==> src/rtl/me_pkg.sv <==
// Shared types and sizing helpers for the full-search block-matching motion estimator.
package me_pkg;

  typedef enum logic [1:0] {
    StIdle,
    StRun,
    StDrain,
    StDone
  } state_e;

  // Accumulator width large enough for N*N maximal absolute differences.
  function automatic int unsigned sad_w(input int unsigned block_n, input int unsigned pixel_w);
    return pixel_w + 2 * $clog2(block_n);
  endfunction

  function automatic int unsigned mv_w(input int unsigned search_p);
    return $clog2(search_p + 1) + 1;
  endfunction

  // Search-window linear address of reference pixel (i,j) for candidate (x,y) in 0..2P form.
  function automatic int unsigned win_offset(input int unsigned i, input int unsigned j,
                                             input int unsigned x, input int unsigned y,
                                             input int unsigned win_w);
    return (i + y) * win_w + (j + x);
  endfunction

endpackage

==> src/rtl/me_sad_pe.sv <==
// SAD processing element: absolute difference, per-candidate accumulator and the
// partial-vs-threshold compare used to abandon losing candidates.
module me_sad_pe #(
  parameter int unsigned PIXEL_W = 8,
  parameter int unsigned SAD_W   = 16
) (
  input  logic               clock,
  input  logic               reset_n,
  input  logic               i_valid,
  input  logic               i_first,
  input  logic [PIXEL_W-1:0] i_r,
  input  logic [PIXEL_W-1:0] i_s,
  input  logic [SAD_W-1:0]   i_thresh,
  output logic [SAD_W-1:0]   o_sad,
  output logic               o_ge
);

  logic [PIXEL_W-1:0] w_diff;
  logic [SAD_W-1:0]   w_partial;
  logic [SAD_W-1:0]   r_acc;

  always_comb begin
    w_diff    = (i_r > i_s) ? (i_r - i_s) : (i_s - i_r);
    // First pixel of a candidate restarts the sum instead of adding to the previous one.
    w_partial = (i_first ? '0 : r_acc) + SAD_W'(w_diff);
    o_ge      = (w_partial >= i_thresh);
  end

  always_ff @(posedge clock or negedge reset_n) begin
    if (!reset_n) begin
      r_acc <= '0;
    end else if (i_valid) begin
      r_acc <= w_partial;
    end
  end

  assign o_sad = r_acc;

endmodule

==> src/rtl/motion_search_core.sv <==
// Full-search motion estimator: FSM, raster address generation over (y,x,i,j),
// read pipeline tags and the best-candidate registers.
module motion_search_core
  import me_pkg::*;
#(
  parameter int unsigned BLOCK_N  = 16,
  parameter int unsigned SEARCH_P = 8,
  parameter int unsigned PIXEL_W  = 8,
  localparam int unsigned WIN_W   = BLOCK_N + 2 * SEARCH_P,
  localparam int unsigned AR_W    = $clog2(BLOCK_N * BLOCK_N),
  localparam int unsigned AS_W    = $clog2(WIN_W * WIN_W),
  localparam int unsigned SAD_W   = sad_w(BLOCK_N, PIXEL_W),
  localparam int unsigned MV_W    = mv_w(SEARCH_P)
) (
  input  logic                   clock,
  input  logic                   reset_n,
  input  logic                   start,
  input  logic                   early_term_en,
  output logic [AR_W-1:0]        address_r,
  input  logic [PIXEL_W-1:0]     r_data,
  output logic [AS_W-1:0]        address_s,
  input  logic [PIXEL_W-1:0]     s_data,
  output logic [SAD_W-1:0]       best_dist,
  output logic signed [MV_W-1:0] motion_x,
  output logic signed [MV_W-1:0] motion_y,
  output logic                   busy,
  output logic                   completed
);

  localparam int unsigned IW = $clog2(BLOCK_N);
  localparam int unsigned XW = $clog2(2 * SEARCH_P + 1);
  localparam logic [IW-1:0] IMax = IW'(BLOCK_N - 1);
  localparam logic [XW-1:0] XMax = XW'(2 * SEARCH_P);
  localparam logic signed [MV_W-1:0] MvOff = MV_W'(SEARCH_P);

  state_e r_state, w_state_nxt;
  logic   r_drain_cnt;
  logic   r_et_en;
  logic   w_launch;

  logic [IW-1:0] r_i, r_j;
  logic [XW-1:0] r_x, r_y;
  logic          r_all_issued;
  logic [AR_W-1:0] r_addr_r;
  logic [AS_W-1:0] r_addr_s;

  logic          r_a_valid, r_a_first, r_a_last;
  logic [XW-1:0] r_a_x, r_a_y;
  logic          r_b_valid, r_b_first, r_b_last;
  logic [XW-1:0] r_b_x, r_b_y;
  logic          r_c_last;
  logic [XW-1:0] r_c_x, r_c_y;

  logic [SAD_W-1:0]       r_best;
  logic signed [MV_W-1:0] r_mv_x, r_mv_y;

  logic [SAD_W-1:0] w_sad;
  logic             w_ge, w_abort, w_skip, w_skip_done, w_can_issue;
  logic [IW-1:0]    w_is_i, w_is_j;
  logic [XW-1:0]    w_is_x, w_is_y;

  assign w_launch = start && ((r_state == StIdle) || (r_state == StDone));

  always_comb begin
    w_state_nxt = r_state;
    unique case (r_state)
      StIdle:  if (start) w_state_nxt = StRun;
      StRun:   if (r_all_issued) w_state_nxt = StDrain;
      StDrain: if (r_drain_cnt) w_state_nxt = StDone;
      StDone:  if (start) w_state_nxt = StRun;
      default: w_state_nxt = StIdle;
    endcase
  end

  // Abort never fires on a candidate's last pixel: the in-flight read then belongs to the next one.
  assign w_abort = r_et_en && r_b_valid && !r_b_last && w_ge;
  assign w_skip  = w_abort && !r_a_last;

  always_comb begin
    w_is_i      = r_i;
    w_is_j      = r_j;
    w_is_x      = r_x;
    w_is_y      = r_y;
    w_skip_done = 1'b0;
    if (w_skip) begin
      w_is_i = '0;
      w_is_j = '0;
      if (r_x == XMax) begin
        w_is_x = '0;
        w_is_y = r_y + 1'b1;
      end else begin
        w_is_x = r_x + 1'b1;
      end
      w_skip_done = (r_x == XMax) && (r_y == XMax);
    end
    w_can_issue = (r_state == StRun) && !r_all_issued && !w_skip_done;
  end

  always_ff @(posedge clock or negedge reset_n) begin
    if (!reset_n) begin
      r_state     <= StIdle;
      r_drain_cnt <= 1'b0;
      r_et_en     <= 1'b0;
    end else begin
      r_state     <= w_state_nxt;
      r_drain_cnt <= (r_state == StDrain);
      if (w_launch) r_et_en <= early_term_en;
    end
  end

  always_ff @(posedge clock or negedge reset_n) begin
    if (!reset_n) begin
      r_i          <= '0;
      r_j          <= '0;
      r_x          <= '0;
      r_y          <= '0;
      r_all_issued <= 1'b0;
      r_addr_r     <= '0;
      r_addr_s     <= '0;
      r_a_valid    <= 1'b0;
      r_a_first    <= 1'b0;
      r_a_last     <= 1'b0;
      r_a_x        <= '0;
      r_a_y        <= '0;
    end else if (w_launch) begin
      r_i          <= '0;
      r_j          <= '0;
      r_x          <= '0;
      r_y          <= '0;
      r_all_issued <= 1'b0;
      r_a_valid    <= 1'b0;
    end else begin
      r_a_valid <= w_can_issue;
      if (w_can_issue) begin
        r_addr_r  <= {w_is_i, w_is_j};
        r_addr_s  <= AS_W'(win_offset(32'(w_is_i), 32'(w_is_j), 32'(w_is_x), 32'(w_is_y),
                                      WIN_W));
        r_a_first <= (w_is_i == '0) && (w_is_j == '0);
        r_a_last  <= (w_is_i == IMax) && (w_is_j == IMax);
        r_a_x     <= w_is_x;
        r_a_y     <= w_is_y;
        r_i       <= w_is_i;
        r_x       <= w_is_x;
        r_y       <= w_is_y;
        if (w_is_j != IMax) begin
          r_j <= w_is_j + 1'b1;
        end else begin
          r_j <= '0;
          if (w_is_i != IMax) begin
            r_i <= w_is_i + 1'b1;
          end else begin
            r_i <= '0;
            if (w_is_x != XMax) begin
              r_x <= w_is_x + 1'b1;
            end else begin
              r_x <= '0;
              r_y <= w_is_y + 1'b1;
              if (w_is_y == XMax) r_all_issued <= 1'b1;
            end
          end
        end
      end else if (w_skip_done) begin
        r_all_issued <= 1'b1;
      end
    end
  end

  always_ff @(posedge clock or negedge reset_n) begin
    if (!reset_n) begin
      r_b_valid <= 1'b0;
      r_b_first <= 1'b0;
      r_b_last  <= 1'b0;
      r_b_x     <= '0;
      r_b_y     <= '0;
      r_c_last  <= 1'b0;
      r_c_x     <= '0;
      r_c_y     <= '0;
    end else if (w_launch) begin
      r_b_valid <= 1'b0;
      r_c_last  <= 1'b0;
    end else begin
      r_b_valid <= r_a_valid && !w_abort;
      r_b_first <= r_a_first;
      r_b_last  <= r_a_last;
      r_b_x     <= r_a_x;
      r_b_y     <= r_a_y;
      r_c_last  <= r_b_valid && r_b_last;
      r_c_x     <= r_b_x;
      r_c_y     <= r_b_y;
    end
  end

  always_ff @(posedge clock or negedge reset_n) begin
    if (!reset_n) begin
      r_best <= '1;
      r_mv_x <= '0;
      r_mv_y <= '0;
    end else if (w_launch) begin
      r_best <= '1;
      r_mv_x <= '0;
      r_mv_y <= '0;
    end else if (r_c_last && (w_sad < r_best)) begin
      r_best <= w_sad;
      r_mv_x <= signed'(MV_W'(r_c_x)) - MvOff;
      r_mv_y <= signed'(MV_W'(r_c_y)) - MvOff;
    end
  end

  me_sad_pe #(
    .PIXEL_W(PIXEL_W),
    .SAD_W  (SAD_W)
  ) u_pe (
    .clock   (clock),
    .reset_n (reset_n),
    .i_valid (r_b_valid),
    .i_first (r_b_first),
    .i_r     (r_data),
    .i_s     (s_data),
    .i_thresh(r_best),
    .o_sad   (w_sad),
    .o_ge    (w_ge)
  );

  assign address_r = r_addr_r;
  assign address_s = r_addr_s;
  assign best_dist = r_best;
  assign motion_x  = r_mv_x;
  assign motion_y  = r_mv_y;
  assign busy      = (r_state == StRun) || (r_state == StDrain);
  assign completed = (r_state == StDone);

endmodule

==> config.mk <==
export PLATFORM = ihp-sg13g2
export DESIGN_NAME = motion_search_core
export DESIGN_NICKNAME = d
export VERILOG_FILES = /design/src/rtl/me_pkg.sv /design/src/rtl/me_sad_pe.sv /design/src/rtl/motion_search_core.sv
export SDC_FILE = /design/constraint.sdc
export NUM_CORES = 1
export LEC_CHECK = 0
export ABC_AREA = 1
export BUFFER_PORTS_ARGS = -buffer_cell sg13g2_buf_1
export CORE_ASPECT_RATIO = 0.8
export CORE_UTILIZATION = 45
export DETAILED_ROUTE_END_ITERATION = 7
export PLACE_DENSITY = 0.64
export SLEW_MARGIN = 20
export SYNTH_ARGS = -nofsm -noshare
export SYNTH_HDL_FRONTEND = slang
export SYNTH_SLANG_ARGS = --single-unit
==> constraint.sdc <==
create_clock -name clock -period 5.5 [get_ports clock]
set_clock_uncertainty 0.2 [all_clocks]
set_input_delay 1.1 -clock clock [delete_from_list [all_inputs] [get_ports clock]]
set_output_delay 1.1 -clock clock [all_outputs]
set_load 0.01 [all_outputs]
==> ihp-sg13g2_excerpts/config.mk <==
# From ihp-sg13g2/config.mk (excerpt)
# A value set with ?= is a default, which the design's own settings replace.
export DONT_USE_CELLS += \
sg13g2_lgcp_1 \
sg13g2_sighold \
sg13g2_slgcp_1 \
sg13g2_dfrbp_2
export IO_PLACER_V ?= Metal2
export IO_PLACER_H ?= Metal3
export MIN_ROUTING_LAYER    ?= Metal2
export MAX_ROUTING_LAYER    ?= Metal5
==> ihp-sg13g2_excerpts/tech.lef <==
# From ihp-sg13g2/lef/sg13g2_tech.lef (excerpt)
LAYER Metal1
  TYPE ROUTING ;
  DIRECTION HORIZONTAL ;
  PITCH 0.42 ;
  WIDTH 0.16 ;
END Metal1
LAYER Metal2
  TYPE ROUTING ;
  DIRECTION VERTICAL ;
  PITCH 0.48 ;
  WIDTH 0.20 ;
END Metal2
LAYER Metal3
  TYPE ROUTING ;
  DIRECTION HORIZONTAL ;
  PITCH 0.42 ;
  WIDTH 0.20 ;
END Metal3
LAYER Metal4
  TYPE ROUTING ;
  DIRECTION VERTICAL ;
  PITCH 0.48 ;
  WIDTH 0.20 ;
END Metal4
LAYER Metal5
  TYPE ROUTING ;
  DIRECTION HORIZONTAL ;
  PITCH 0.42 ;
  WIDTH 0.20 ;
END Metal5
# From ihp-sg13g2/lef/sg13g2_stdcell.lef (excerpt)
SITE CoreSite
  CLASS CORE ;
  SIZE 0.48 BY 3.78 ;
END CoreSite
==> ihp-sg13g2_excerpts/setRC.tcl <==
# From ihp-sg13g2/setRC.tcl (excerpt)
# Resistance in kohm and capacitance in pF, per um of wire. Final timing uses extracted values instead.
set_layer_rc -layer Metal2 -resistance 2.53519E-03 -capacitance 1.69121E-04
set_layer_rc -layer Metal3 -resistance 1.54329E-03 -capacitance 1.82832E-04
set_layer_rc -layer Metal4 -resistance 6.31424E-04 -capacitance 1.66454E-04
set_layer_rc -layer Metal5 -resistance 6.84051E-04 -capacitance 8.57431E-05
set_wire_rc -signal -resistance 2.07259E-03 -capacitance 1.73072E-04
set_wire_rc -clock -resistance 2.48603E-03 -capacitance 1.44812E-04
==> ihp-sg13g2_excerpts/cells.lib <==
/* Parts of the Liberty data used for synthesis and timing (excerpt, values as in the source).
   Cells: for some kinds of gate, the type with the most total area after synthesis (run 1). Some
   cells of the worst setup path after synthesis (run 1) are included. Delay tables are given for
   some arcs of that path, cut to the rows and columns near its slews and loads. Where several
   tables fit an arc's edges, the slowest sets its delay; tables that set no delay on this path are
   left out. The other tables are samples, cut to their first index points. Other cells, attributes
   and tables are omitted. */
/* ihp-sg13g2/lib/sg13g2_stdcell_typ_1p20V_25C.lib */
library (sg13g2_stdcell_typ_1p20V_25C) {
  delay_model : table_lookup;
  capacitive_load_unit (1,pf);
  leakage_power_unit : "1pW";
  time_unit : "1ns";
  voltage_unit : "1V";
  input_threshold_pct_fall : 50;
  input_threshold_pct_rise : 50;
  nom_temperature : 25;
  nom_voltage : 1.2;
  output_threshold_pct_fall : 50;
  output_threshold_pct_rise : 50;
  slew_lower_threshold_pct_fall : 20;
  slew_lower_threshold_pct_rise : 20;
  slew_upper_threshold_pct_fall : 80;
  slew_upper_threshold_pct_rise : 80;
  operating_conditions (sg13g2_stdcell_typ_1p20V_25C) {
    process : 1;
    temperature : 25;
    voltage : 1.2;
  }
  power_lut_template (POWER_7x7ds1) {
    variable_1 : input_transition_time;
    variable_2 : total_output_net_capacitance;
  }
  lu_table_template (TIMING_DELAY_7x7ds1) {
    variable_1 : input_net_transition;
    variable_2 : total_output_net_capacitance;
  }
  power_lut_template (passive_POWER_7x1ds1) {
    variable_1 : input_transition_time;
  }
  cell (sg13g2_buf_4) {
    area : 14.5152;
    pin (X) {
      direction : "output";
      function : "A";
      timing () {
        related_pin : "A";
        timing_sense : positive_unate;
        timing_type : combinational;
        cell_fall (TIMING_DELAY_7x7ds1) {
          index_1 ("0.0186, 0.0966, 0.174");
          index_2 ("0.001, 0.0936");
          values ( \
            "0.0624446, 0.126646", \
            "0.0998451, 0.165055", \
            "0.124525, 0.191821" \
          );
        }
      }
    }
    pin (A) {
      direction : "input";
      capacitance : 0.00370215;
      rise_capacitance : 0.0038592;
      fall_capacitance : 0.00354511;
    }
  }
  cell (sg13g2_buf_8) {
    area : 23.5872;
    pin (X) {
      direction : "output";
      function : "A";
      timing () {
        related_pin : "A";
        timing_sense : positive_unate;
        timing_type : combinational;
        cell_rise (TIMING_DELAY_7x7ds1) {
          index_1 ("0.0186, 0.0966");
          index_2 ("0.001, 0.1872");
          values ( \
            "0.0558704, 0.128711", \
            "0.0936785, 0.167695" \
          );
        }
      }
    }
    pin (A) {
      direction : "input";
      capacitance : 0.00856578;
      rise_capacitance : 0.00870885;
      fall_capacitance : 0.00842272;
    }
  }
  cell (sg13g2_dfrbpq_1) {
    area : 48.9888;
    cell_leakage_power : 510.516;
    pin (Q) {
      direction : "output";
      function : "IQ";
    }
    pin (CLK) {
      direction : "input";
      capacitance : 0.00276968;
      rise_capacitance : 0.00296935;
      fall_capacitance : 0.00253673;
      internal_power () {
        rise_power (passive_POWER_7x1ds1) {
          index_1 ("0.0186, 0.0966");
          values ( \
            "0.0110468, 0.0106605" \
          );
        }
      }
    }
    pin (D) {
      direction : "input";
      capacitance : 0.00141962;
      rise_capacitance : 0.00140953;
      fall_capacitance : 0.00142972;
    }
    pin (RESET_B) {
      direction : "input";
      capacitance : 0.00508666;
      rise_capacitance : 0.00509659;
      fall_capacitance : 0.00507838;
    }
    ff (IQ,IQN) {
      clear : "RESET_B'";
      clocked_on : "CLK";
      next_state : "D";
    }
  }
  cell (sg13g2_inv_2) {
    area : 7.2576;
    pin (Y) {
      direction : "output";
      function : "!(A)";
      timing () {
        related_pin : "A";
        timing_sense : negative_unate;
        timing_type : combinational;
        cell_fall (TIMING_DELAY_7x7ds1) {
          index_1 ("0.0186, 0.0966");
          index_2 ("0.001, 0.0468, 0.078");
          values ( \
            "0.0173028, 0.0716669, 0.106156", \
            "0.0342181, 0.117249, 0.15504" \
          );
        }
      }
    }
    pin (A) {
      direction : "input";
      capacitance : 0.00567488;
      rise_capacitance : 0.0057764;
      fall_capacitance : 0.00557335;
    }
  }
  cell (sg13g2_nand2_1) {
    area : 7.2576;
    cell_leakage_power : 81.2456;
    pin (Y) {
      direction : "output";
      function : "!(A*B)";
      timing () {
        related_pin : "A";
        timing_sense : negative_unate;
        timing_type : combinational;
        cell_rise (TIMING_DELAY_7x7ds1) {
          index_1 ("0.0186, 0.0966");
          index_2 ("0.001, 0.0234");
          values ( \
            "0.022718, 0.0868603", \
            "0.0437056, 0.129513" \
          );
        }
      }
      internal_power () {
        related_pin : "B";
        rise_power (POWER_7x7ds1) {
          index_1 ("0.0186, 0.0966, 0.174");
          index_2 ("0.001, 0.0234");
          values ( \
            "0.00191815, 0.00206323", \
            "0.00176814, 0.00192937", \
            "0.00188254, 0.00186873" \
          );
        }
      }
    }
    pin (A) {
      direction : "input";
      capacitance : 0.00288593;
      rise_capacitance : 0.00292764;
      fall_capacitance : 0.00284422;
    }
    pin (B) {
      direction : "input";
      capacitance : 0.00297812;
      rise_capacitance : 0.00309603;
      fall_capacitance : 0.0028602;
    }
  }
  cell (sg13g2_nand2b_1) {
    area : 9.072;
    pin (Y) {
      direction : "output";
      function : "!(!A_N*B)";
      timing () {
        related_pin : "A_N";
        timing_sense : positive_unate;
        timing_type : combinational;
        cell_fall (TIMING_DELAY_7x7ds1) {
          index_1 ("0.0966, 0.174");
          index_2 ("0.001, 0.0234");
          values ( \
            "0.0948581, 0.191487", \
            "0.11484, 0.211766" \
          );
        }
      }
    }
    pin (A_N) {
      direction : "input";
      capacitance : 0.00224218;
      rise_capacitance : 0.0022721;
      fall_capacitance : 0.00221226;
    }
    pin (B) {
      direction : "input";
      capacitance : 0.00302537;
      rise_capacitance : 0.00314371;
      fall_capacitance : 0.00290704;
    }
  }
  cell (sg13g2_nor2_1) {
    area : 7.2576;
    cell_leakage_power : 82.9235;
    pin (Y) {
      direction : "output";
      function : "!(A+B)";
    }
    pin (A) {
      direction : "input";
      capacitance : 0.00304068;
      rise_capacitance : 0.00301218;
      fall_capacitance : 0.00306918;
    }
    pin (B) {
      direction : "input";
      capacitance : 0.00291906;
      rise_capacitance : 0.00299277;
      fall_capacitance : 0.00284534;
    }
  }
  cell (sg13g2_nor2b_2) {
    area : 12.7008;
    pin (Y) {
      direction : "output";
      function : "!(A+!B_N)";
      timing () {
        related_pin : "B_N";
        timing_sense : positive_unate;
        timing_type : combinational;
        cell_rise (TIMING_DELAY_7x7ds1) {
          index_1 ("0.0186, 0.0966");
          index_2 ("0.001, 0.0468");
          values ( \
            "0.0785573, 0.213982", \
            "0.116584, 0.252127" \
          );
        }
      }
    }
    pin (A) {
      direction : "input";
      capacitance : 0.00567165;
      rise_capacitance : 0.00582798;
      fall_capacitance : 0.00551533;
    }
    pin (B_N) {
      direction : "input";
      capacitance : 0.00268047;
      rise_capacitance : 0.00272502;
      fall_capacitance : 0.00263592;
    }
  }
  cell (sg13g2_xnor2_1) {
    area : 14.5152;
    pin (Y) {
      direction : "output";
      function : "!(A^B)";
      timing () {
        related_pin : "B";
        timing_sense : positive_unate;
        timing_type : combinational;
        when : "A";
        cell_fall (TIMING_DELAY_7x7ds1) {
          index_1 ("0.0186, 0.0966");
          index_2 ("0.001, 0.0234");
          values ( \
            "0.0719399, 0.16319", \
            "0.103958, 0.197621" \
          );
        }
      }
    }
    pin (A) {
      direction : "input";
      capacitance : 0.00562179;
      rise_capacitance : 0.00565498;
      fall_capacitance : 0.0055886;
    }
    pin (B) {
      direction : "input";
      capacitance : 0.00508831;
      rise_capacitance : 0.00510961;
      fall_capacitance : 0.00506701;
    }
  }
}
# After elaboration in Yosys (flattened, before gate mapping)
# Index checks and enable logic that the tools add are counted.
dict set report classes {
  n_addsub 14
  order_cmp 3
  n_eq_ne 18
  muxes 46
  n_bitwise 1
  reduce_logical 30
}
# cell n
set ops {}
lappend ops {{$mux 5} 18}
lappend ops {{$mux 16} 3}
lappend ops {{$mux 4} 9}
lappend ops {{$add 5x1->5 const B} 4}
lappend ops {{$add 16x8->16} 1}
lappend ops {{$ge 16x16->1} 1}
lappend ops {{$lt 16x16->1} 1}
lappend ops {{$sub 8x8->8} 2}
lappend ops {{$eq 5x5->1 const B} 3}
lappend ops {{$logic_and 1x1->1} 13}
lappend ops {{$mux 1} 11}
lappend ops {{$add 10x6->10} 1}
lappend ops {{$sub 5x5->5 const B} 2}
lappend ops {{$ne 3x3->1 const B} 3}
lappend ops {{$add 4x1->4 const B} 2}
lappend ops {{$eq 4x4->1 const B} 2}
lappend ops {{$gt 8x8->1} 1}
lappend ops {{$logic_not 4->1} 2}
lappend ops {{$mux 8} 1}
lappend ops {{$ne 4x4->1 const B} 2}
lappend ops {{$add 4x5->6} 1}
lappend ops {{$mux 2} 3}
lappend ops {{$pmux 2 s3} 1}
lappend ops {{$add 4x5->5} 1}
lappend ops {{16 further kinds} 24}
dict set report totals {
  register_bits 120
  inputBits 20
  output_inout_bits 46
  wordCells 139
}

# Depth between registers and ports, before layout
# Gate-level depths: netlist (run 1).
dict set report depth {
  ltp_word 14
  mapped_depth 54
  mapped_depth_nobuf 51
}

# Hierarchy
# Synthesis (run 1) repeated with hierarchy kept, for this count alone.
dict set report hier_totals {
  hier_cells 965
  area_unflattened_um2 12987.4
}
# mod n_inst cells_per_inst area_each_um2 seq_area_each_um2
set by_module_without_submodules {}
lappend by_module_without_submodules {motion_search_core 1 638 9609.0 5094.8}
lappend by_module_without_submodules {me_sad_pe 1 327 3378.4 783.8}

# Least setup slack after synthesis (run 1)
# No wires, ideal clock.
dict set report synth_timing {
  path_type {in2reg}
  from {input port s_data[5]}
  to {register r_y[4]}
  setup_ns 0.118
  arrival_ns 4.601
  required_ns 5.182
  setup_slack_ns 0.581
  path_stages 48
  n_path_buf 3
  path_cell_list {inv_2 nand2_2 nor2b_2 nand2_2 nor2_2 nand3_1 nand2_2 buf_8 inv_2 nand2_1 nand2_2 xnor2_1 inv_1 nand2_1 nand2_1 nand2_1 nor2_1 nand2_2 (+12 left out) nand2_2 nand3_1 buf_8 nand2_2 nor2_2 nand2_2 nor2_2 nand2_2 nor2_2 nand2_2 nor2_2 nand3_1 buf_4 nor2_2 nand4_1 nand2b_1 nand2_1 nand2_2}
}
dict set report synth_between {
  elab_chain_len 13
  elab_cells_between_ends 25
  cone_classes {4 x add/sub; 2 x order compare; 3 x eq/ne; 11 x mux; 5 x reduce/logical}
}
# element line_no
set synth_rtl {}
lappend synth_rtl {{start, declared} motion_search_core.sv:22} ;# input logic [PIXEL_W-1:0] s_data,
lappend synth_rtl {{$sub 8x8->8 or $gt 8x8->1 (tied branches)} me_sad_pe.sv:23} ;# w_diff = (i_r > i_s) ? (i_r - i_s) : (i_s - i_r);
lappend synth_rtl {{$mux 8 *} me_sad_pe.sv:23}
lappend synth_rtl {{$add 16x8->16 *} me_sad_pe.sv:25} ;# w_partial = (i_first ? '0 : r_acc) + SAD_W'(w_diff);
lappend synth_rtl {{$ge 16x16->1 *} me_sad_pe.sv:26} ;# o_ge = (w_partial >= i_thresh);
lappend synth_rtl {{$logic_and 1x1->1 *} motion_search_core.sv:76} ;# assign w_abort = r_et_en && r_b_valid && !r_b_last && w_ge;
lappend synth_rtl {{$logic_and 1x1->1 *} motion_search_core.sv:77} ;# assign w_skip = w_abort && !r_a_last;
lappend synth_rtl {{$mux 5} motion_search_core.sv:85} ;# if (w_skip) begin
lappend synth_rtl {{$add 5x1->5 or $ne 5x5->1 (tied branches)} {motion_search_core.sv:157, motion_search_core.sv:153}}
lappend synth_rtl {{$mux 5} motion_search_core.sv:153} ;# if (w_is_x != XMax) begin
lappend synth_rtl {{$mux 5} motion_search_core.sv:149} ;# if (w_is_i != IMax) begin
lappend synth_rtl {{$mux 5} motion_search_core.sv:145} ;# if (w_is_j != IMax) begin
lappend synth_rtl {{$mux 5} motion_search_core.sv:134} ;# if (w_can_issue) begin
lappend synth_rtl {{$mux 5} motion_search_core.sv:125} ;# end else if (w_launch) begin
lappend synth_rtl {{end signal, assigned} motion_search_core.sv:144} ;# r_y <= w_is_y;
lappend synth_rtl {{end signal, assigned} motion_search_core.sv:157} ;# r_y <= w_is_y + 1'b1;
lappend synth_rtl {{end, declared} motion_search_core.sv:42} ;# logic [XW-1:0] r_x, r_y;
# Mark *: on every way between the ends. The rest lies on a longest branch, timed or not. The select of a mux whose other input is x is not followed.
# A chain may end at the register's enable or synchronous reset.

# Worst setup path after layout (run 1)
# Ends and elaborated chain as after synthesis.

# Cells and area after synthesis (run 1), for the excerpt's cell types
# cell_type n area_um2
set synth_cell_usage {}
lappend synth_cell_usage {dfrbpq_1 120 5878.7}
lappend synth_cell_usage {nand2_1 187 1357.2}
lappend synth_cell_usage {nor2_1 104 754.8}
lappend synth_cell_usage {xnor2_1 22 319.3}
lappend synth_cell_usage {nand2b_1 15 136.1}
lappend synth_cell_usage {nor2b_2 5 63.5}
lappend synth_cell_usage {buf_8 2 47.2}
lappend synth_cell_usage {inv_2 4 29.0}
lappend synth_cell_usage {buf_4 1 14.5}
lappend synth_cell_usage {{other types (24)} 469 4085.8}
lappend synth_cell_usage {{all cells} 929 12686.0}

# Cell delays on the worst setup path before layout (run 1)
# No wires, ideal clock.
dict set report synth_path_start {
  path_type {in2reg}
  port_arrival_ns 1.1000
}
# cell_type pins edge_in_out in_slew_ns load_cap_pF arc_delay_ns
set synth_arcs {}
lappend synth_arcs {inv_2 {A -> Y} {rise -> fall} 0.0000 0.0083 0.0209}
lappend synth_arcs {nand2_2 {A -> Y} {fall -> rise} 0.0157 0.0121 0.0356}
lappend synth_arcs {nor2b_2 {B_N -> Y} {rise -> rise} 0.0343 0.0144 0.1260}
lappend synth_arcs {nand2_2 {B -> Y} {rise -> fall} 0.0802 0.0077 0.0684}
lappend synth_arcs {nor2_2 {B -> Y} {fall -> rise} 0.0459 0.0060 0.0546}
lappend synth_arcs {nand3_1 {A -> Y} {rise -> fall} 0.0476 0.0112 0.1176}
lappend synth_arcs {nand2_2 {B -> Y} {fall -> rise} 0.1181 0.0087 0.0675}
lappend synth_arcs {buf_8 {A -> X} {rise -> rise} 0.0492 0.0396 0.0859}
lappend synth_arcs {inv_2 {A -> Y} {rise -> fall} 0.0343 0.0087 0.0308}
lappend synth_arcs {nand2_1 {A -> Y} {fall -> rise} 0.0221 0.0057 0.0373}
lappend synth_arcs {nand2_2 {A -> Y} {rise -> fall} 0.0420 0.0051 0.0435}
lappend synth_arcs {xnor2_1 {B -> Y} {fall -> fall} 0.0321 0.0107 0.1173}
lappend synth_arcs {{(+24 left out)} - - - - -}
lappend synth_arcs {nor2_2 {B -> Y} {fall -> rise} 0.0516 0.0086 0.0648}
lappend synth_arcs {nand2_2 {A -> Y} {rise -> fall} 0.0636 0.0112 0.0649}
lappend synth_arcs {nor2_2 {B -> Y} {fall -> rise} 0.0527 0.0086 0.0652}
lappend synth_arcs {nand2_2 {A -> Y} {rise -> fall} 0.0588 0.0112 0.0633}
lappend synth_arcs {nor2_2 {B -> Y} {fall -> rise} 0.0580 0.0205 0.1067}
lappend synth_arcs {nand3_1 {A -> Y} {rise -> fall} 0.1053 0.0036 0.0883}
lappend synth_arcs {buf_4 {A -> X} {fall -> fall} 0.0686 0.0168 0.0975}
lappend synth_arcs {nor2_2 {B -> Y} {fall -> rise} 0.0295 0.0117 0.0673}
lappend synth_arcs {nand4_1 {A -> Y} {rise -> fall} 0.0690 0.0082 0.1327}
lappend synth_arcs {nand2b_1 {A_N -> Y} {fall -> fall} 0.1311 0.0029 0.1118}
lappend synth_arcs {nand2_1 {B -> Y} {fall -> rise} 0.0356 0.0057 0.0462}
lappend synth_arcs {nand2_2 {A -> Y} {rise -> fall} 0.0398 0.0014 0.0344}
dict set report synth_path_end {
  arrival_ns 4.6011
  required_ns 5.1817
  setup_slack_ns 0.5806
}

==> flow_summary.toml, run 1 <==
[timing]
final-hold-violation-count = 0
final_min_period_over_clock_period = 0.957
slew-limit-headroom = 0.864
tightestPinTransition_ns = 0.340
timing.setup.tns_ns = 0
report.final.slew_viol_count = 0
timing.final.setup_violations = 0
fanout_violations = 1
fin_hold_ws_ns = 0.0512
maxClockFrequency_mhz = 190
fin_crit_ns = 5.27

[cells_and_area]
layout-drive-gt1-share = 0.102
post-route-cell-area_sq_um = 15400
layout_common_cells = "186 x buf_1, 174 x nand2_1, 142 x inv_1"
register_area_sq_um = 5880
final_common_cell = "buf_1"
fill_cells = 1569
layout.nets = 1161
flow.area_growth_from_synthesis_pct = 21.7
antennaDiodeCount = 0
multi_input_area_sq_um = 5860
fin_util = 0.560

[clock_tree]
insertion_delay_ns = 0.37
clock-root-buffer = "buf_8"
cts_made_buffers = 49
cts_num_sinks = 120
cts.reportedPaths.clkPinSlew_ns = 0.02
h-tree-depth = 5
tritoncts_clock_tree = "built"
ctsLongestPathBuffers = 3

[status]
violations = "max-fanout violations"
outcome = "finished, violations left"

[worst_setup_path]
cp_common_cell = "buf_1"
critPathArrivalTime_ns = 5.31
startpoint_type = "input port"
critical_path_peak_fanout = 5
max_stage_delay_ns = 0.18
critical_path.top_delay_family = "simple AND/OR/NAND/NOR gates"
timing_worst_setup_path_type = "in2reg"
crit_path_top_delay_cell = "nand3_1"
critical_path.n_buffers_inverters = 19
cp_data_required_time_ns = 5.54
end_kind = "register"

[routing]
drt_first_iter_violations = 256
route.vias.total = 6418
drtAntennaViolNets = 0
drcViolationCount = 0
route.final.wire_length_um = 23700
routedWlPerCell_um = 20.7
route.detailed.vias_per_inst = 5.60
drt_pass1_iterations = 4

[global_routing]
number_of_global_route_vias_before_repair = 6430
grt_pass1_wl_um = 37200
grt_max_degree = 17
grt.overflow.total = 0
antenna_violations_before_repair = 0
grt.total_usage = 0.0755

[floorplanning]
floorplan.initialDensity = 0.460
die_area_sq_um = 41200
floorplan.io_pins = 66
tapCellCount = 0
rows = 39
die_w_um = 223
core_region_area_sq_um = 27600
die_y_um = 185

[logic_synthesis]
synthesis.instances = 929
synth-seq-cells = 120
synth-seq-area-share = 0.463
ys_warn_count = 1
cell_taking_the_most_area_after_synthesis = "dfrbpq_1"
post-synth-top-area-fraction = 0.463
postSynthNetCount = 949
yosys.cell_types.count = 33
syn_area_cell_sq_um = 13.7
netlist_area_sq_um = 12700
post_synth_main_area_contributors = "dfrbpq_1 46%, nand2_1 11%, nor2_1 5.9%"

[placed_design]
post_dp_cell_area_sq_um = 13400
place_congestion = 0.462
port_buffers = 65
detailed_placer_s_ending_hpwl_um = 17500

[worst_hold_path]
worstHoldPathType = "reg2reg"

[power_and_ir_drop]
leakagePower_nw = 846
power_density_nw_per_um2 = 249
power.ir.vdd_worst_uv = 4880
total_power_of_the_final_layout_mw = 3.85

[job]
cap_viol_max_count = 0
[registers in the layout (all words and copies together) (netlist names), 8 cells and up]
register,cells
address_s,10
best_dist,16
u_pe.o_sad,16
address_r,8
[cells in the mapped netlist, drive strengths merged]
| master | instances |
|---|---|
| nand2 | 212 |
| inv | 139 |
| dfrbpq | 120 |
| nor2 | 114 |
| o21ai | 79 |
| a21oi | 67 |
| nand3 | 57 |
| buf | 28 |
| xnor2 | 22 |
| mux2 | 20 |
| nand2b | 16 |
| nor2b | 13 |
| nand4 | 9 |
| nor3 | 8 |
| a22oi | 7 |
| xor2 | 5 |
| a21o | 4 |
| nand3b | 3 |
| a221oi | 2 |
| and2 | 1 |
| and3 | 1 |
| nor4 | 1 |
| or2 | 1 |
[power breakdown]
part           total [mW]  internal, mW  switching, mW
clock                1.21         0.864          0.342
sequential           1.70          1.59          0.107
combinational       0.943         0.368          0.574
total                3.85          2.82           1.02
[kinds of logic (layout without fill, tap and decap cells)]
| logic type | after synthesis | after routing | share of synthesized area |
|---|---|---|---|
| and+or+nand+nor | 436 | 436 | 0.280 |
| buffers and inverters | 167 | 385 | 0.0798 |
| AOI/OAI and AO/OA | 159 | 159 | 0.117 |
| DFF | 120 | 120 | 0.463 |
| xor gates and xnor gates | 27 | 27 | 0.0309 |
| muxes | 20 | 20 | 0.0286 |
[final timing paths]
kind | slack [ns] | cells past startpoint | to | from
max | 0.23 | 50 | r_y[4]$_DFFE_PN0P_ | s_data[5]
max reg2reg | 1.46 | 39 | r_y[4]$_DFFE_PN0P_ | r_b_first$_DFFE_PN0N_
max in group asynchronous | 3.20 | 6 | best_dist[8]$_DFFE_PN1P_ | reset_n
min | 0.05 | 2 | r_b_valid$_DFF_PN0_ | r_a_valid$_DFF_PN0_
min in group asynchronous | 0.82 | 1 | address_s[9]$_DFFE_PN0P_ | reset_n
min reg2reg | 0.05 | 2 | r_b_valid$_DFF_PN0_ | r_a_valid$_DFF_PN0_
[through the flow]
step,std cells,setup slack (ns)
2_1_floorplan,929,0.581
3_3_place_gp,1026,0.0622
3_5_place_dp,1026,-0.130
4_1_cts,1083,0.235
5_1_grt,1147,-0.215
6_report,1147,0.235
[what timing repair did]
item                                    in CTS  in global routing
endpoints found under the setup margin       0                 33
gates resized for setup                      0                 20
setup buffers                                0                 64
hold buffers                                 0                  0
[layer usage]
metal   vias to the layer above  track usage  routed length (um)
Metal5                        -            0                   0
Metal4                        0            0                 775
Metal3                      128        0.139               11600
Metal2                     2808        0.164               11400
Metal1                     3482            -                   -
[tightest hold or removal path: cells and delay by family, from the launching register on]
kind | cells | cell delay [ns]
simple gates | 1 | 0.04
flops | 1 | 0.16
compound gates | 1 | 0.03
[layout make-up]
class                   instances  area share
multi-input cells             642       0.379
clock inverters                 8     0.00282
repair buffers                189      0.0899
inverters                     139      0.0498
flip-flops and latches        120       0.381
clock buffers                  49      0.0974
Power figures use the tool's default switching activity.
==> run 2, diff against run 1 <==
--- a/config.mk
+++ b/config.mk
@@ -7,7 +7,6 @@
 export LEC_CHECK = 0
 export ABC_AREA = 1
 export BUFFER_PORTS_ARGS = -buffer_cell sg13g2_buf_1
-export CORE_ASPECT_RATIO = 0.8
 export CORE_UTILIZATION = 45
 export DETAILED_ROUTE_END_ITERATION = 7
 export PLACE_DENSITY = 0.64
==> run 2 against run 1 <==
Net effect:
- the run still ends with max-fanout violations unresolved
- register-to-register slack better by 0.06 ns
- critical path type unchanged
- setup slack worse by 0.070 ns
- clock power about the same
- non-clock buffer count up 9
- power about the same
- combinational power up 0.5%
- cell area up 0.47%
- largest power group unchanged
- maximum frequency down 1.3%
- die area down 0.18%
- flip-flop and latch count unchanged
- worst hold slack better by 0.013 ns
==> flow_summary.toml, run 2 (same netlist as run 1, synthesis figures left out) <==
[timing]
report.final.slew_viol_count = 0
timing.final.setup_violations = 0
fin_crit_ns = 5.34
fin_hold_ws_ns = 0.0638
fanout_violations = 1
final_min_period_over_clock_period = 0.970
slew-limit-headroom = 0.901
unrepaired_setup_endpoints_after_global_routing = "true"
worst_path_setup_slack_after_routing_ns = 0.165
final-hold-violation-count = 0
tightestPinTransition_ns = 0.248
maxClockFrequency_mhz = 187

[global_routing]
grt_max_degree = 17
grt.total_usage = 0.0759
grt_pass1_wl_um = 37600
number_of_global_route_vias_before_repair = 6241
grt.overflow.total = 0
antenna_violations_before_repair = 0

[floorplanning]
floorplan.io_pins = 66
die_area_sq_um = 41200
die_w_um = 203
floorplan.initialDensity = 0.455
die_y_um = 203
tapCellCount = 0
rows = 44
core_region_area_sq_um = 27900

[worst_setup_path]
end_kind = "register"
cp_data_required_time_ns = 5.55
crit_path_top_delay_cell = "nand3_1"
timing_worst_setup_path_type = "in2reg"
r2r_setup_slack_ns = 1.52
max_stage_delay_ns = 0.21
startpoint_type = "input port"
cp_common_cell = "buf_1"
critical_path_peak_fanout = 7
critPathArrivalTime_ns = 5.39

[routing]
metal3WireLength_um = 10200
metal4_length_um = 486
drcViolationCount = 0
drtAntennaViolNets = 0
drt_pass1_iterations = 4
route.vias.total = 6503
routedWlPerCell_um = 20.7
route.final.wire_length_um = 24000
routedLengthmetal2_um = 13300
drt_first_iter_violations = 372
route.detailed.vias_per_inst = 5.63

[placed_design]
pre_cts_ws_ns = -0.111
detailed_placer_s_ending_hpwl_um = 17600
port_buffers = 65
place_congestion = 0.483
post-place-cells = 1027

[cells_and_area]
flow.area_growth_from_synthesis_pct = 22.3
final_common_cell = "buf_1"
layout.nets = 1170
layout-drive-gt1-share = 0.103
finish.cell_count_without_fillers = 1156
layout_common_cells = "195 x buf_1, 177 x nand2_1, 141 x inv_1"
antennaDiodeCount = 0

[clock_tree]
h-tree-depth = 5
cts_made_buffers = 49
clock-root-buffer = "buf_8"
insertion_delay_ns = 0.37
cts_num_sinks = 120
tritoncts_clock_tree = "built"
ctsLongestPathBuffers = 3
cts.reportedPaths.clkPinSlew_ns = 0.02

[status]
violations = "max-fanout violations"
outcome = "finished, violations left"

[power_and_ir_drop]
power.ir.vdd_worst_uv = 3220
total_power_of_the_final_layout_mw = 3.85
leakagePower_nw = 856
power_density_nw_per_um2 = 248

[worst_hold_path]
worstHoldPathType = "reg2reg"

[job]
cap_viol_max_count = 0
run 2: through the flow:
step,utilization,TNS [ns],instance area [sq um]
final,0.557,0,15500
after global routing,0.557,-1.34,15500
after CTS,0.535,0,14900
after detailed placement,0.479,-0.348,13400
after global placement,0.479,0,13400
after floorplan,-,0,12700
run 2: timing repair:
item,4_1_cts,5_1_grt
hold buffers,0,0
setup endpoints to repair,0,26
gates resized for setup,0,21
setup buffers,0,72
run 2: cell type report:
cell class              count  area (sq um)
clock inverters             8          43.5
flip-flops and latches    120          5880
fillers                  1600         12300
inverters                 139           771
multi-input cells         642          5860
repair buffers            198          1450
clock buffers              49          1500
run 2: path summary, 6_finish.rpt:
check                                               start                  endpoint  cells after the start
min in group asynchronous                         reset_n      r_b_y[0]$_DFFE_PN0N_                      1
worst min-delay path                  r_a_valid$_DFF_PN0_       r_b_valid$_DFF_PN0_                      2
worst min register to register        r_a_valid$_DFF_PN0_       r_b_valid$_DFF_PN0_                      2
worst max-delay path                            s_data[5]        r_y[4]$_DFFE_PN0P_                     50
max in group asynchronous                         reset_n  best_dist[4]$_DFFE_PN1P_                      6
worst max register to register  u_pe.o_sad[0]$_DFFE_PN0P_        r_y[4]$_DFFE_PN0P_                     38
run 2: where the power goes:
| group | total (mW) | internal (mW) | switching [mW] |
|---|---|---|---|
| combinational | 0.948 | 0.369 | 0.579 |
| sequential | 1.70 | 1.59 | 0.106 |
| clock | 1.20 | 0.864 | 0.339 |
| total | 3.85 | 2.82 | 1.02 |
run 2: critical path, delay by kind of cell:
kind | cells | cell delay [ns]
XOR/XNOR | 1 | 0.15
buffers and inverters | 18 | 1.22
AND/OR/NAND/NOR | 31 | 2.92
run 2: metal layers:
layer	GRT usage	part of all wire
Metal5	0	0
Metal2	0.192	0.56
Metal4	0	0.020
Metal3	0.120	0.42
